==> src/rtl/pll_phase_sequencer.sv <==
// Sequences ALTPLL dynamic-control pins: clkswitch for source changes, then one
// phasestep/phasedone handshake per step until the PLL reaches the requested phase.
module pll_phase_sequencer #(
    parameter int unsigned SCAN_DIV       = 4,
    parameter int unsigned SWITCH_CYCLES  = 8,
    parameter int unsigned SETTLE_CYCLES  = 1024,
    parameter int unsigned TIMEOUT_CYCLES = 4096,
    parameter logic [2:0]  COUNTER_SEL    = 3'b000
) (
    input  logic       clk,
    input  logic       reset,
    input  logic       updatepll,
    input  logic       pll_clk_src,
    input  logic [7:0] pll_clk_phase,
    input  logic       phasedone,
    output logic [2:0] phasecounterselect,
    output logic       phaseupdown,
    output logic       phasestep,
    output logic       scanclk,
    output logic       clkswitch,
    output logic       busy,
    output logic [7:0] current_phase,
    output logic       current_src,
    output logic       timeout_err
);
    localparam int unsigned M1      = (SWITCH_CYCLES > SETTLE_CYCLES) ? SWITCH_CYCLES : SETTLE_CYCLES;
    localparam int unsigned CNT_MAX = (M1 > TIMEOUT_CYCLES) ? M1 : TIMEOUT_CYCLES;
    localparam int unsigned CNT_W   = $clog2(CNT_MAX + 1);
    localparam int unsigned DIV_W   = (SCAN_DIV > 1) ? $clog2(SCAN_DIV) : 1;

    typedef enum logic [2:0] {IDLE, SWITCH, SETTLE, STEP, WAIT_LO, WAIT_HI} state_t;
    typedef struct packed {
        logic       src;
        logic [7:0] phase;
    } pll_req_t;

    state_t           state, state_n;
    pll_req_t         tgt;
    logic             pending, pending_n, accept;
    logic [CNT_W-1:0] cnt, cnt_n;
    logic [DIV_W-1:0] div_cnt, div_n;
    logic             scanclk_n, scanclk_q, lo_seen, lo_seen_n;
    logic [7:0]       phase_n;
    logic             src_n, dir_n, step_n, tmo_n;
    logic [1:0]       pd_sync;
    logic             pd_s, sc_fall, tmo_hit, enter_step, sc_active, sc_active_n;

    assign pd_s               = pd_sync[1];
    assign sc_fall            = scanclk_q & ~scanclk;
    assign tmo_hit            = (cnt == CNT_W'(TIMEOUT_CYCLES - 1));
    assign phasecounterselect = COUNTER_SEL;
    assign clkswitch          = (state == SWITCH);
    assign busy               = (state != IDLE) | pending;

    always_ff @(posedge clk) begin
        if (reset) begin
            state         <= IDLE;
            tgt           <= '0;
            pending       <= 1'b0;
            cnt           <= '0;
            div_cnt       <= '0;
            scanclk       <= 1'b0;
            scanclk_q     <= 1'b0;
            lo_seen       <= 1'b0;
            current_phase <= 8'd0;
            current_src   <= 1'b0;
            phaseupdown   <= 1'b1;
            phasestep     <= 1'b0;
            timeout_err   <= 1'b0;
            pd_sync       <= 2'b11;
        end else begin
            state         <= state_n;
            pending       <= pending_n;
            cnt           <= cnt_n;
            div_cnt       <= div_n;
            scanclk       <= scanclk_n;
            scanclk_q     <= scanclk;
            lo_seen       <= lo_seen_n;
            current_phase <= phase_n;
            current_src   <= src_n;
            phaseupdown   <= dir_n;
            phasestep     <= step_n;
            timeout_err   <= tmo_n;
            pd_sync       <= {pd_sync[0], phasedone};
            if (updatepll) tgt <= '{src: pll_clk_src, phase: pll_clk_phase};
        end
    end

    always_comb begin
        state_n   = state;
        pending_n = pending;
        accept    = 1'b0;
        cnt_n     = cnt + CNT_W'(1);
        lo_seen_n = lo_seen;
        phase_n   = current_phase;
        src_n     = current_src;
        dir_n     = phaseupdown;
        step_n    = phasestep;
        tmo_n     = timeout_err;

        case (state)
            IDLE: begin
                cnt_n = '0;
                if (pending) begin
                    accept = 1'b1;
                    if (tgt.src != current_src)          state_n = SWITCH;
                    else if (tgt.phase != current_phase) state_n = STEP;
                end
            end
            SWITCH: if (cnt == CNT_W'(SWITCH_CYCLES - 1)) begin
                src_n   = ~current_src;
                state_n = SETTLE;
            end
            SETTLE: if (cnt == CNT_W'(SETTLE_CYCLES - 1))
                state_n = (tgt.phase != current_phase) ? STEP : IDLE;
            STEP: if (sc_fall) begin
                step_n  = 1'b1;
                state_n = WAIT_LO;
            end
            WAIT_LO: begin
                // Release phasestep only while scanclk is low, once the PLL has acknowledged.
                if ((lo_seen | ~pd_s) & ~scanclk) begin
                    step_n  = 1'b0;
                    state_n = WAIT_HI;
                end else if (tmo_hit) begin
                    tmo_n     = 1'b1;
                    step_n    = 1'b0;
                    pending_n = 1'b0;
                    state_n   = IDLE;
                end else if (~pd_s) begin
                    lo_seen_n = 1'b1;
                end
            end
            WAIT_HI: begin
                if (pd_s) begin
                    phase_n = phaseupdown ? current_phase + 8'd1 : current_phase - 8'd1;
                    accept  = pending;
                    if (pending && (tgt.src != current_src)) state_n = SWITCH;
                    else if (tgt.phase != phase_n)           state_n = STEP;
                    else                                     state_n = IDLE;
                end else if (tmo_hit) begin
                    tmo_n     = 1'b1;
                    pending_n = 1'b0;
                    state_n   = IDLE;
                end
            end
            default: state_n = IDLE;
        endcase

        if (accept) begin
            pending_n = 1'b0;
            tmo_n     = 1'b0;
        end
        // A strobe in the same cycle as acceptance stays pending for the next boundary.
        if (updatepll) pending_n = 1'b1;

        if (state_n != state) begin
            cnt_n     = '0;
            lo_seen_n = 1'b0;
        end

        enter_step = (state_n == STEP) && (state != STEP);
        if (enter_step) dir_n = (tgt.phase > phase_n);

        sc_active   = (state == STEP) || (state == WAIT_LO) || (state == WAIT_HI);
        sc_active_n = (state_n == STEP) || (state_n == WAIT_LO) || (state_n == WAIT_HI);
        if (enter_step) begin
            div_n     = '0;
            scanclk_n = scanclk;
        end else if (sc_active && sc_active_n) begin
            if (div_cnt == DIV_W'(SCAN_DIV - 1)) begin
                div_n     = '0;
                scanclk_n = ~scanclk;
            end else begin
                div_n     = div_cnt + DIV_W'(1);
                scanclk_n = scanclk;
            end
        end else begin
            div_n     = '0;
            scanclk_n = 1'b0;
        end
    end
endmodule

==> config.mk <==
export PLATFORM = asap7
export DESIGN_NAME = pll_phase_sequencer
export DESIGN_NICKNAME = d
export VERILOG_FILES = /design/src/rtl/pll_phase_sequencer.sv
export SDC_FILE = /design/constraint.sdc
export NUM_CORES = 1
export LEC_CHECK = 0
export ABC_AREA = 1
export BUFFER_PORTS_ARGS = -buffer_cell BUFx4_ASAP7_75t_R
export CORE_ASPECT_RATIO = 1.75
export CORE_MARGIN = 1
export CORE_UTILIZATION = 60
export CORNER = TC
export DETAILED_ROUTE_END_ITERATION = 12
export PLACE_DENSITY = 0.82
export SYNTH_ARGS = -nofsm -noshare
export SYNTH_HDL_FRONTEND = slang
export SYNTH_SLANG_ARGS = --single-unit
==> constraint.sdc <==
# times in ps, capacitances in fF
create_clock -name clk -period 490 [get_ports clk]
set_input_delay 122.5 -clock clk [delete_from_list [all_inputs] [get_ports clk]]
set_output_delay 122.5 -clock clk [all_outputs]
set_load 5 [all_outputs]
==> results_tabular.tex, run 1 <==
\begin{tabular}{lr}
\hline
Metric & Value \\
\hline
\multicolumn{2}{l}{\textbf{Place}} \\
\quad Final GP Congestion & 0.536 \\
\quad Post-detail-place hpwl & 697 um \\
\quad Standard cell area after detailed placement & 53.0 um2 \\
\quad Cell count after placement & 511 \\
\quad Port Buf Inserts & 27 \\
\multicolumn{2}{l}{\textbf{Worst setup path}} \\
\quad Critical path fanouts, max & 16 \\
\quad Worst setup path category & flip-flop to flip-flop \\
\quad Startpoint types & flip-flop \\
\quad Worst reg-to-reg path cell count & 16 \\
\quad Required @ worst endpoint & 543 ps \\
\quad Critical path data arrival time & 507 ps \\
\quad Endpoint type of the worst setup path & flip-flop \\
\multicolumn{2}{l}{\textbf{Power and ir drop}} \\
\quad Net switching power figure & 135 uW \\
\quad Power density relative to cell area & 6320 nW/um2 \\
\quad Share of total power in the clock network & 20.8\% \\
\quad Int Power & 206 uW \\
\quad Peak supply drop & 0.00263 V \\
\quad Relative contribution of sequential cells to total power & 36.1\% \\
\quad Cell leakage power & 0.0493 uW \\
\quad Comb pwr share & 43.1\% \\
\quad Share of total power consumed by net switching & 39.6\% \\
\multicolumn{2}{l}{\textbf{Timing}} \\
\quad Worst Tran Pin Value & 110 ps \\
\quad Post-route clock period utilization & 92.6\% \\
\quad Upper clock frequency limit & 2.20 GHz \\
\quad Final setup TNS & 0 ps \\
\quad Fin. max-slew vios & 0 \\
\quad Shortest period the worst path allows & 454 ps \\
\quad Hold Violations, Final & 0 \\
\quad Worst setup skew after layout & 3.53 ps \\
\quad Number of failing setup endpoints in the final timing report & 0 \\
\quad Setup repair after global routing missed its margin & no \\
\quad Worst slew margin & 65.5\% \\
\quad Post-route worst hold slack & 42.2 ps \\
\multicolumn{2}{l}{\textbf{Route}} \\
\quad Count of antenna-violating nets left after detailed routing & 0 \\
\quad Post-detailed-route wirelength per cell & 1.65 um \\
\quad Number of remaining DRC errors & 0 \\
\quad Number of violations reported at the end of detailed-routing iteration 0 & 30 \\
\quad Via count & 3200 \\
\quad M3 wirelength from detailed routing & 517 um \\
\quad Total detailed-routing wirelength & 857 um \\
\quad Length of routed wiring on M2 & 274 um \\
\quad Per-cell via count in the routed design & 6.17 \\
\quad Number of detailed-routing iterations run before antenna repair & 4 \\
\quad Sum of M4 wire segment lengths after detailed routing & 43 um \\
\multicolumn{2}{l}{\textbf{Layout}} \\
\quad Fin area & 53.9 um2 \\
\quad Sequential Area & 13.1 um2 \\
\quad \# diodes & 0 \\
\quad Nets & 446 \\
\quad Commonest non-fill, non-tap cells in the layout & INVx1\_ASAP7\_75t\_R (60), DFFHQNx1\_ASAP7\_75t\_R (45), NAND2x1\_ASAP7\_75t\_R (39) \\
\quad Synthesis-to-finish area growth & 10.4\% \\
\quad Count of non-filler cells in the finished layout & 519 \\
\quad Proportion of layout cells with a drive suffix above 1 & 29.8\% \\
\quad Area taken by multi-input logic gates & 31.1 um2 \\
\quad \# fillers & 444 \\
\quad Commonest non-fill, non-tap cell in the layout & INVx1\_ASAP7\_75t\_R \\
\multicolumn{2}{l}{\textbf{Logic synthesis}} \\
\quad Compound-cell area share of the yosys netlist & 21.9\% \\
\quad Post-synthesis sequential area ratio & 26.9\% \\
\quad XOR/XNOR share of the synthesized area & 9.55\% \\
\quad Combinational family with the most area after synthesis & simple AND/OR/NAND/NOR gates \\
\quad Post-Synthesis Cells & 408 \\
\quad FF+latch count, synth & 45 \\
\quad Mean post-synth cell area & 0.120 um2 \\
\quad Warnings from Yosys & 1 \\
\quad Share of synthesized cell area in full adder, half adder and majority cells & 0.955\% \\
\quad Number of different library cells in the post-synthesis netlist & 34 \\
\quad Synth Cell Area & 48.9 um2 \\
\quad Simple-Gate Fraction of Synth Area & 31.3\% \\
\multicolumn{2}{l}{\textbf{Floorplan}} \\
\quad Die width & 8.82 um \\
\quad Row cnt & 43 \\
\quad Standard cell core area & 78.4 um2 \\
\quad Initial Util & 62.3\% \\
\quad Die height & 13.9 um \\
\quad Die outline area & 123 um2 \\
\quad IO Pins & 31 \\
\multicolumn{2}{l}{\textbf{CTS}} \\
\quad Clock Tree Root & BUFx4\_ASAP7\_75t\_R \\
\quad Number of buffers on the longest clock path & 2 \\
\quad Setup fix buffers added after clock tree synthesis & 0 \\
\quad Count of instances resized after the clock tree is built & 0 \\
\quad CTS H-Tree Depth & 2 \\
\quad Number of buffers inserted during clock tree synthesis & 5 \\
\quad Register clock-pin slew on the reported worst setup and hold paths & 28 ps \\
\quad Clock network latency to the later pin of the worst-skew pair & 59 ps \\
\quad Post-CTS Hold Fix Bufs & 0 \\
\quad CTS tree & done \\
\quad Clock sinks & 45 \\
\multicolumn{2}{l}{\textbf{Min path}} \\
\quad Type of the worst min-delay path & flip-flop to flip-flop \\
\quad Hold-critical path depth & 1 \\
\multicolumn{2}{l}{\textbf{Status}} \\
\quad Outcome & finished, final reports clean \\
\multicolumn{2}{l}{\textbf{Global routing}} \\
\quad GRT Resource Usage Total & 9.02\% \\
\quad Final global-route overflow total & 0 \\
\quad Via count of the first global-routing pass & 3231 \\
\quad Largest net degree at the start of global routing & 21 \\
\quad Wire length of the first global-routing pass & 1410 um \\
\multicolumn{2}{l}{\textbf{Flow run}} \\
\quad Maxcap violations & 0 \\
\hline
\end{tabular}
## stage by stage
step,setup slack (ps),power [uW],util (%)
after global routing,16.7,351,68.8
after CTS,36.7,342,68.8
after floorplan,53.4,268,-
after global placement,46.8,274,67.6
after detailed placement,42.1,275,67.6
final,36.2,341,68.8
## cell families after synthesis
kind of cell / Yosys count
and+or+nand+nor: 149
buffers and inverters: 81
AOI/OAI and AO/OA: 100
xor gates and xnor gates: 29
DFF: 45
adders and majority gates: 3
other: 1
## cell usage after synthesis, drive strengths merged
cell type	instances	area [um2]
TIELO	1	0.0437
AND3	18	1.57
NOR2	38	3.38
FA	1	0.204
MAJ	2	0.262
NOR3	15	2.54
XNOR2	12	1.92
OAI21	21	2.45
AND4	2	0.204
AND2	19	1.66
AOI21	25	2.92
AO21	22	1.92
OAI22	1	0.146
OA21	26	2.65
DFFHQN	45	13.1
AO22	1	0.131
BUF	18	1.78
OR2	2	0.175
INV	63	2.80
NAND2	40	3.56
XOR2	17	2.74
NAND3	10	1.74
OA211	4	0.467
OR3	3	0.262
OR4	2	0.204
## final timing paths
check,start,endpoint,slack (ps)
max,phaseupdown,cnt[12],36
min,pd_sync[0],pd_sync[1],42
max reg2reg,phaseupdown,cnt[12],36
min reg2reg,pd_sync[0],pd_sync[1],42
## area by class of cell
class | count | area share [%]
well taps | 86 | 4.65
clock buffers | 7 | 1.54
inverters | 63 | 5.19
repair buffers | 33 | 6.19
tie cells | 3 | 0.243
clock inverters | 1 | 0.189
flip-flops and latches | 45 | 24.3
multi-input cells | 281 | 57.7
## worst max-delay path: stages (launching register included)
cell and delay [ps]:
DFFHQNx1_ASAP7_75t_R 65, BUFx6f_ASAP7_75t_R 32, XNOR2x2_ASAP7_75t_R 54, NAND2x2_ASAP7_75t_R 25, NOR2x1_ASAP7_75t_R 15, NAND2x1_ASAP7_75t_R 18, AOI21x1_ASAP7_75t_R 16, OAI21x1_ASAP7_75t_R 16
NAND2x1_ASAP7_75t_R 13, NAND2x1_ASAP7_75t_R 18, NOR2x1_ASAP7_75t_R 14, AOI21x1_ASAP7_75t_R 20, INVx2_ASAP7_75t_R 10, NAND2x1_ASAP7_75t_R 14, XOR2x2_ASAP7_75t_R 33, NAND3x2_ASAP7_75t_R 54
NOR3x1_ASAP7_75t_R 26
## routing by layer
layer | GRT usage (%) | share of wire [%] | vias up
M4 | 2.10 | 5.0 | 22
M1 | - | - | 1342
M6 | 0 | 0 | 0
M2 | 15.3 | 32 | 1743
M5 | 2.52 | 2.5 | 0
M3 | 22.8 | 60 | 93
M7 | 0 | 0 | -
## state kept, by name, indices dropped and copies added, names as in the netlist
signal and count:
current_src 1, phaseupdown 1, timeout_err 1, lo_seen 1
pd_sync 2, phasestep 1, state 3, cnt 13
current_phase 8, scanclk_q 1, scanclk 1, pending 1
div_cnt 2, tgt 9
## power groups by stage
stage,Sequential [uW],Clock [uW],Combinational (uW)
final,123,70.8,147
after CTS,123,71.0,148
after detailed placement,128,0,147
after global placement,128,0,146
after floorplan,126,0,142
after global routing,124,73.9,154
No activity file was read; power rests on OpenSTA's default activity.
==> inputs of run 2 (changes only) <==
- PLACE_DENSITY: 0.82 -> default
- PLACE_DENSITY_LB_ADDON: default -> 0.2
- clock period: 490 -> 570 ps (I/O delays scaled with it)
==> results_tabular.tex, run 2 (synthesized netlist as in run 1, its figures left out) <==
\begin{tabular}{lr}
\hline
Metric & Value \\
\hline
\multicolumn{2}{l}{\textbf{Place}} \\
\quad Cell count after placement & 508 (-0.59\%) \\
\quad Standard cell area after detailed placement & 52.7 um2 (-0.61\%) \\
\quad Port Buf Inserts & 27 (unchanged) \\
\quad Post-detail-place hpwl & 699 um (+0.29\%) \\
\quad Final GP Congestion & 0.536 (about the same) \\
\multicolumn{2}{l}{\textbf{Worst setup path}} \\
\quad Worst setup path category & flip-flop to flip-flop \\
\quad Worst reg-to-reg path cell count & 14 (-2) \\
\quad Crit path from & current\_phase[0] \\
\quad Termination of the worst setup path & cnt[9] \\
\quad Setup slack of the most critical reg-to-reg path & 93 ps (+57 ps) \\
\quad Critical Path Stages & 14 (-2) \\
\quad Required @ worst endpoint & 622 ps (+78 ps) \\
\quad Startpoint types & flip-flop \\
\quad Worst path max stage delay & 87 ps (+23 ps) \\
\quad Endpoint type of the worst setup path & flip-flop \\
\quad Number of buffer and inverter stages on the critical path & 2 (unchanged) \\
\quad Worst r2r src & current\_phase[0] \\
\quad R2R Path End & cnt[9] \\
\quad Cells along the critical path & FAx1 > INVx1 > NOR2x1 > NAND3x1 > AO21x1 > AOI21x1 > OAI21x1 > NOR2x1 > AOI21x1 > INVx2 > NAND2x1 > XOR2x2 > NAND3x2 > NOR3x1 \\
\quad Cell with the biggest individual delay on the critical path & DFFHQNx1\_ASAP7\_75t\_R \\
\quad Critical path fanouts, max & 14 (-2) \\
\quad Critical path data arrival time & 529 ps (+22 ps) \\
\quad Critical path's top delay family & simple AND/OR/NAND/NOR gates \\
\multicolumn{2}{l}{\textbf{Global routing}} \\
\quad Wire length of the first global-routing pass & 1430 um (+1.6\%) \\
\quad Largest net degree at the start of global routing & 22 (+4.8\%) \\
\quad Via count of the first global-routing pass & 3248 (+0.53\%) \\
\quad Final global-route overflow total & 0 (unchanged) \\
\quad GRT Resource Usage Total & 9.09\% (+0.068 points) \\
\multicolumn{2}{l}{\textbf{Floorplan}} \\
\quad IO Pins & 31 (unchanged) \\
\quad Row cnt & 43 (unchanged) \\
\quad Standard cell core area & 78.4 um2 (unchanged) \\
\quad Die height & 13.9 um (unchanged) \\
\quad Initial Util & 62.3\% (unchanged) \\
\quad Die width & 8.82 um (unchanged) \\
\quad Die outline area & 123 um2 (unchanged) \\
\multicolumn{2}{l}{\textbf{Timing}} \\
\quad Upper clock frequency limit & 2.10 GHz (-4.9\%) \\
\quad Fin. max-slew vios & 0 (unchanged) \\
\quad Hold Violations, Final & 0 (unchanged) \\
\quad Final setup TNS & 0 ps (unchanged) \\
\quad Worst Tran Pin Value & 112 ps (+1.69 ps) \\
\quad Post-route clock period utilization & 83.7\% (-8.9 points) \\
\quad Worst slew margin & 65.0\% (-0.53 points) \\
\quad Number of failing setup endpoints in the final timing report & 0 (unchanged) \\
\quad Worst setup skew after layout & 4.29 ps (+0.758 ps) \\
\quad Shortest period the worst path allows & 477 ps (+23.3 ps) \\
\quad Setup repair after global routing missed its margin & no \\
\multicolumn{2}{l}{\textbf{Route}} \\
\quad Per-cell via count in the routed design & 6.10 (-1.1\%) \\
\quad Via count & 3146 (-1.7\%) \\
\quad Number of remaining DRC errors & 0 (unchanged) \\
\quad Number of violations reported at the end of detailed-routing iteration 0 & 24 (-20\%) \\
\quad Post-detailed-route wirelength per cell & 1.64 um (-0.94\%) \\
\quad Number of detailed-routing iterations run before antenna repair & 4 (unchanged) \\
\quad Count of antenna-violating nets left after detailed routing & 0 (unchanged) \\
\quad Total detailed-routing wirelength & 844 um (-1.5\%) \\
\multicolumn{2}{l}{\textbf{Layout}} \\
\quad Proportion of layout cells with a drive suffix above 1 & 29.3\% (-0.49 points) \\
\quad \# diodes & 0 (unchanged) \\
\quad Max FFs per register & 13 (unchanged) \\
\quad Nets & 443 (-0.67\%) \\
\quad Largest reg by FF count & cnt \\
\quad Commonest non-fill, non-tap cell in the layout & INVx1\_ASAP7\_75t\_R \\
\quad Fin area & 53.6 um2 (-0.59\%) \\
\quad Count of non-filler cells in the finished layout & 516 (-0.58\%) \\
\quad Synthesis-to-finish area growth & 9.76\% \\
\quad Registers with the most flip-flops & cnt (13), tgt (9), current\_phase (8) \\
\quad Commonest non-fill, non-tap cells in the layout & INVx1\_ASAP7\_75t\_R (60), DFFHQNx1\_ASAP7\_75t\_R (45), NAND2x1\_ASAP7\_75t\_R (39) \\
\multicolumn{2}{l}{\textbf{Power and ir drop}} \\
\quad Power density relative to cell area & 5440 nW/um2 (-14\%) \\
\quad Peak supply drop & 0.00237 V (-9.9\%) \\
\quad Cell leakage power & 0.0485 uW (-1.6\%) \\
\multicolumn{2}{l}{\textbf{Flow run}} \\
\quad Maxcap violations & 0 (unchanged) \\
\multicolumn{2}{l}{\textbf{CTS}} \\
\quad Number of buffers inserted during clock tree synthesis & 5 (unchanged) \\
\quad Number of buffers on the longest clock path & 2 (unchanged) \\
\quad CTS H-Tree Depth & 2 (unchanged) \\
\quad Post-CTS Hold Fix Bufs & 0 (unchanged) \\
\quad Register clock-pin slew on the reported worst setup and hold paths & 28 ps (about the same) \\
\quad Clock sinks & 45 (unchanged) \\
\quad CTS tree & done \\
\quad Clock network latency to the later pin of the worst-skew pair & 59 ps (about the same) \\
\quad Clock Tree Root & BUFx4\_ASAP7\_75t\_R \\
\quad Setup fix buffers added after clock tree synthesis & 0 (unchanged) \\
\quad Count of instances resized after the clock tree is built & 0 (unchanged) \\
\multicolumn{2}{l}{\textbf{Min path}} \\
\quad Type of the worst min-delay path & flip-flop to flip-flop \\
\multicolumn{2}{l}{\textbf{Status}} \\
\quad Outcome & finished, final reports clean \\
\hline
\end{tabular}
[run 2: per-stage QoR]
| stage | hold slack, ps | power (uW) | util (%) | worst slack, ps |
|---|---|---|---|---|
| finish | 43.3 | 292 | 68.4 | 93.0 |
| global route | 44.9 | 301 | 68.4 | 69.5 |
| CTS | 44.2 | 293 | 68.4 | 93.0 |
| detailed placement | 46.3 | 236 | 67.2 | 100 |
| global placement | 46.0 | 235 | 67.2 | 104 |
| floorplan | 45.7 | 231 | - | 133 |
[run 2: how the worst min path moves through the flow]
stage	slack, ps	depth (start not counted)	to	from
floorplan	46	1	pd_sync[1]	pd_sync[0]
global placement	46	1	pd_sync[1]	pd_sync[0]
detailed placement	46	1	pd_sync[1]	pd_sync[0]
CTS	44	1	pd_sync[1]	pd_sync[0]
global route	45	1	pd_sync[1]	pd_sync[0]
finish	43	1	pd_sync[1]	pd_sync[0]
[run 2: layout make-up]
type,count,area [um2]
timing repair buffer,30,3.02
multi-input combinational,281,31.1
tap,86,2.51
inverter,63,2.80
clock buffer,7,0.831
sequential,45,13.1
tie,3,0.131
fill,435,24.7
clock inverter,1,0.102
[run 2: layer usage]
layer / wire [um] / up-vias / global-route usage, % / part of all wire (%)
M3: 517 / 81 / 22.8 / 61
M5: 20 / 0 / 2.21 / 2.4
M2: 266 / 1708 / 15.9 / 32
M1: - / 1336 / - / -
M6: 0 / 0 / 0 / 0
M7: 0 / - / 0 / 0
M4: 40 / 21 / 2.10 / 4.7
[run 2: power by group]
group | switching, uW | internal, uW | leakage, uW
sequential | 5.61 | 100 | 0.00995
combinational | 77.1 | 48.8 | 0.0374
clock | 32.5 | 27.6 | 0.00117
[run 2: worst register-to-register path, delay by kind of cell (launching register included)]
| family | cells | stage delay [ps] |
|---|---|---|
| and+or+nand+nor | 6 | 178 |
| AOI/OAI and AO/OA | 4 | 81 |
| DFF | 1 | 87 |
| buffers and inverters | 2 | 43 |
| xor gates and xnor gates | 1 | 34 |
| adders and majority gates | 1 | 46 |
==> inputs of run 3 (changes only) <==
- CORE_UTILIZATION: 60 -> 55
- clock period: 570 -> 420 ps (I/O delays scaled with it)
==> results_tabular.tex, run 3 (synthesized netlist as in run 1, its figures left out) <==
\begin{tabular}{lr}
\hline
Metric & Value \\
\hline
\multicolumn{2}{l}{\textbf{Status}} \\
\quad Violated checks & setup timing \\
\quad Outcome & finished, violations left \\
\multicolumn{2}{l}{\textbf{Power and ir drop}} \\
\quad Cell leakage power & 0.0559 uW (+15\%) \\
\quad Peak supply drop & 0.00175 V (-26\%) \\
\quad Relative contribution of sequential cells to total power & 32.4\% (-3.8 points) \\
\quad Comb pwr share & 46.8\% (+3.6 points) \\
\quad Power density relative to cell area & 7690 nW/um2 (+41\%) \\
\quad Net switching power figure & 162 uW (+40\%) \\
\quad Share of total power in the clock network & 20.8\% (+0.2 points) \\
\quad Int Power & 278 uW (+58\%) \\
\quad Share of total power consumed by net switching & 36.7\% (-2.8 points) \\
\multicolumn{2}{l}{\textbf{Route}} \\
\quad Total detailed-routing wirelength & 928 um (+10\%) \\
\quad Via count & 3291 (+4.6\%) \\
\quad Number of remaining DRC errors & 0 (unchanged) \\
\quad Per-cell via count in the routed design & 5.94 (-2.6\%) \\
\quad Number of detailed-routing iterations run before antenna repair & 2 (-2) \\
\quad Count of antenna-violating nets left after detailed routing & 0 (unchanged) \\
\quad Number of violations reported at the end of detailed-routing iteration 0 & 36 (+50\%) \\
\quad Post-detailed-route wirelength per cell & 1.68 um (+2.4\%) \\
\multicolumn{2}{l}{\textbf{CTS}} \\
\quad Number of buffers inserted during clock tree synthesis & 5 (unchanged) \\
\quad Register clock-pin slew on the reported worst setup and hold paths & 27 ps (about the same) \\
\quad Clock sinks & 45 (unchanged) \\
\quad Number of buffers on the longest clock path & 2 (unchanged) \\
\quad CTS tree & done \\
\quad Count of instances resized after the clock tree is built & 0 (unchanged) \\
\quad Clock network latency to the later pin of the worst-skew pair & 58 ps (about the same) \\
\quad CTS H-Tree Depth & 2 (unchanged) \\
\quad Clock Tree Root & BUFx4\_ASAP7\_75t\_R \\
\multicolumn{2}{l}{\textbf{Global routing}} \\
\quad Wire length of the first global-routing pass & 1510 um (+5.6\%) \\
\quad Via count of the first global-routing pass & 3391 (+4.4\%) \\
\quad GRT Resource Usage Total & 8.98\% (-0.10 points) \\
\quad Final global-route overflow total & 0 (unchanged) \\
\quad Largest net degree at the start of global routing & 21 (-4.5\%) \\
\multicolumn{2}{l}{\textbf{Place}} \\
\quad Final GP Congestion & 0.562 (+4.7\%) \\
\quad Post-detail-place hpwl & 785 um (+12\%) \\
\quad Cell count after placement & 541 (+6.5\%) \\
\quad Port Buf Inserts & 27 (unchanged) \\
\quad Post-placement worst setup slack & -16.8 ps (-117 ps) \\
\multicolumn{2}{l}{\textbf{Worst setup path}} \\
\quad Required @ worst endpoint & 465 ps (-157 ps) \\
\quad Worst setup path category & flip-flop to flip-flop \\
\quad Critical path data arrival time & 466 ps (-63 ps) \\
\quad Crit path from & phaseupdown \\
\quad Endpoint type of the worst setup path & flip-flop \\
\quad Worst r2r src & phaseupdown \\
\quad Critical path fanouts, max & 6 (-8) \\
\quad Startpoint types & flip-flop \\
\multicolumn{2}{l}{\textbf{Layout}} \\
\quad Commonest non-fill, non-tap cell in the layout & INVx1\_ASAP7\_75t\_R \\
\quad Area taken by multi-input logic gates & 31.1 um2 (unchanged) \\
\quad \# fillers & 488 (+12\%) \\
\quad Sequential Area & 13.1 um2 (unchanged) \\
\quad Max FFs per register & 13 (unchanged) \\
\quad \# diodes & 0 (unchanged) \\
\quad Count of non-filler cells in the finished layout & 554 (+7.4\%) \\
\quad Registers with the most flip-flops & cnt (13), tgt (9), current\_phase (8) \\
\quad Proportion of layout cells with a drive suffix above 1 & 34.5\% (+5.2 points) \\
\quad Nets & 477 (+7.7\%) \\
\quad Largest reg by FF count & cnt \\
\quad Synthesis-to-finish area growth & 17.1\% \\
\quad Commonest non-fill, non-tap cells in the layout & INVx1\_ASAP7\_75t\_R (60), DFFHQNx1\_ASAP7\_75t\_R (45), NAND2x1\_ASAP7\_75t\_R (39) \\
\quad Utilization of the core after routing & 66.6\% (-1.8 points) \\
\multicolumn{2}{l}{\textbf{Floorplan}} \\
\quad Die height & 14.5 um (+3.8\%) \\
\quad Initial Util & 56.8\% (-5.5 points) \\
\quad Row cnt & 45 (+4.7\%) \\
\quad Die width & 9.12 um (+3.4\%) \\
\quad Standard cell core area & 85.9 um2 (+9.7\%) \\
\quad IO Pins & 31 (unchanged) \\
\quad Die outline area & 132 um2 (+7.4\%) \\
\multicolumn{2}{l}{\textbf{Timing}} \\
\quad Shortest period the worst path allows & 421 ps (-56.0 ps) \\
\quad Worst Tran Pin Value & 71.6 ps (-40.6 ps) \\
\quad Worst setup skew after layout & 4.38 ps (+0.0863 ps) \\
\quad Post-route clock period utilization & 100\% (+17 points) \\
\quad Post-route worst hold slack & 45.7 ps (+2.40 ps) \\
\quad Setup repair after global routing missed its margin & yes \\
\quad Fin. max-slew vios & 0 (unchanged) \\
\quad Upper clock frequency limit & 2.37 GHz (+13\%) \\
\quad Worst slew margin & 77.6\% (+13 points) \\
\quad Number of failing setup endpoints in the final timing report & 5 (+5) \\
\quad Post-route worst setup slack & -1.05 ps (-94.0 ps) \\
\quad Hold Violations, Final & 0 (unchanged) \\
\multicolumn{2}{l}{\textbf{Min path}} \\
\quad Hold Path Origin & pd\_sync[0] \\
\quad Type of the worst min-delay path & flip-flop to flip-flop \\
\multicolumn{2}{l}{\textbf{Flow run}} \\
\quad Maxcap violations & 0 (unchanged) \\
\hline
\end{tabular}
-- run 3: cell count changes in the layout (fill, tap and decap cells not counted) --
cell	change
BUFx10_ASAP7_75t_R	-1
BUFx2_ASAP7_75t_R	+2
BUFx24_ASAP7_75t_R	+1
BUFx3_ASAP7_75t_R	+29
BUFx4f_ASAP7_75t_R	-1
BUFx6f_ASAP7_75t_R	+5
INVx2_ASAP7_75t_R	-1
INVx5_ASAP7_75t_R	-1
INVx6_ASAP7_75t_R	+1
-- run 3: final cells by class --
type,count,area share [%]
clock buffers,8,1.91
multi-input cells,281,54.4
repair buffers,64,11.0
tie cells,3,0.229
flip-flops and latches,45,22.9
inverters,63,4.99
well taps,90,4.59
-- run 3: what timing repair did --
action,in CTS,in global routing
hold buffers,0,0
endpoints found under the hold margin,0,0
setup buffers,4,1
pin swaps,1,7
endpoints found under the setup margin,14,18
-- run 3: power by group through the flow --
stage,registers (uW),clock network [uW],logic [uW]
5_1_grt,143,95.9,214
3_5_place_dp,148,0,194
2_1_floorplan,147,0,166
6_report,143,91.4,206
4_1_cts,143,92.7,205
3_3_place_gp,148,0,193
-- run 3: metal layers --
layer | GRT usage [%] | up-vias | routed length [um]
M1 | - | 1404 | -
M2 | 13.1 | 1777 | 275
M3 | 24.6 | 85 | 594
M4 | 1.69 | 25 | 30
M5 | 2.92 | 0 | 28
M6 | 0 | 0 | 0
M7 | 0 | - | 0
-- run 3: worst paths after layout --
| check | endpoint | cells past startpoint | slack [ps] |
|---|---|---|---|
| setup / recovery | cnt[2] | 18 | -1 |
| hold / removal | pd_sync[1] | 1 | 46 |
| setup reg to reg | cnt[2] | 18 | -1 |
| hold reg to reg | pd_sync[1] | 1 | 46 |
-- run 3: per-stage QoR --
stage | setup TNS [ps] | power, uW | area [um2]
after global routing | -306 | 453 | 57.2
after detailed placement | -203 | 343 | 55.6
after floorplan | -77.6 | 314 | 49.0
after CTS | 0 | 440 | 57.1
final | -2.22 | 440 | 57.2
after global placement | -147 | 341 | 55.6
-- run 3: critical path: stages (launching register included) --
cell                  delay [ps]
DFFHQNx1_ASAP7_75t_R          58
BUFx6f_ASAP7_75t_R            24
INVx6_ASAP7_75t_R              8
FAx1_ASAP7_75t_R              46
BUFx3_ASAP7_75t_R             26
XOR2x2_ASAP7_75t_R            33
NAND2x1_ASAP7_75t_R           11
AOI21x1_ASAP7_75t_R           16
OAI21x1_ASAP7_75t_R           14
NOR2x1_ASAP7_75t_R            13
NAND2x1_ASAP7_75t_R           14
NOR2x1_ASAP7_75t_R            13
AOI21x1_ASAP7_75t_R           15
INVx2_ASAP7_75t_R             10
NAND2x1_ASAP7_75t_R           11
XOR2x2_ASAP7_75t_R            39
NAND3x2_ASAP7_75t_R           14
BUFx6f_ASAP7_75t_R            26
NOR3x1_ASAP7_75t_R            13
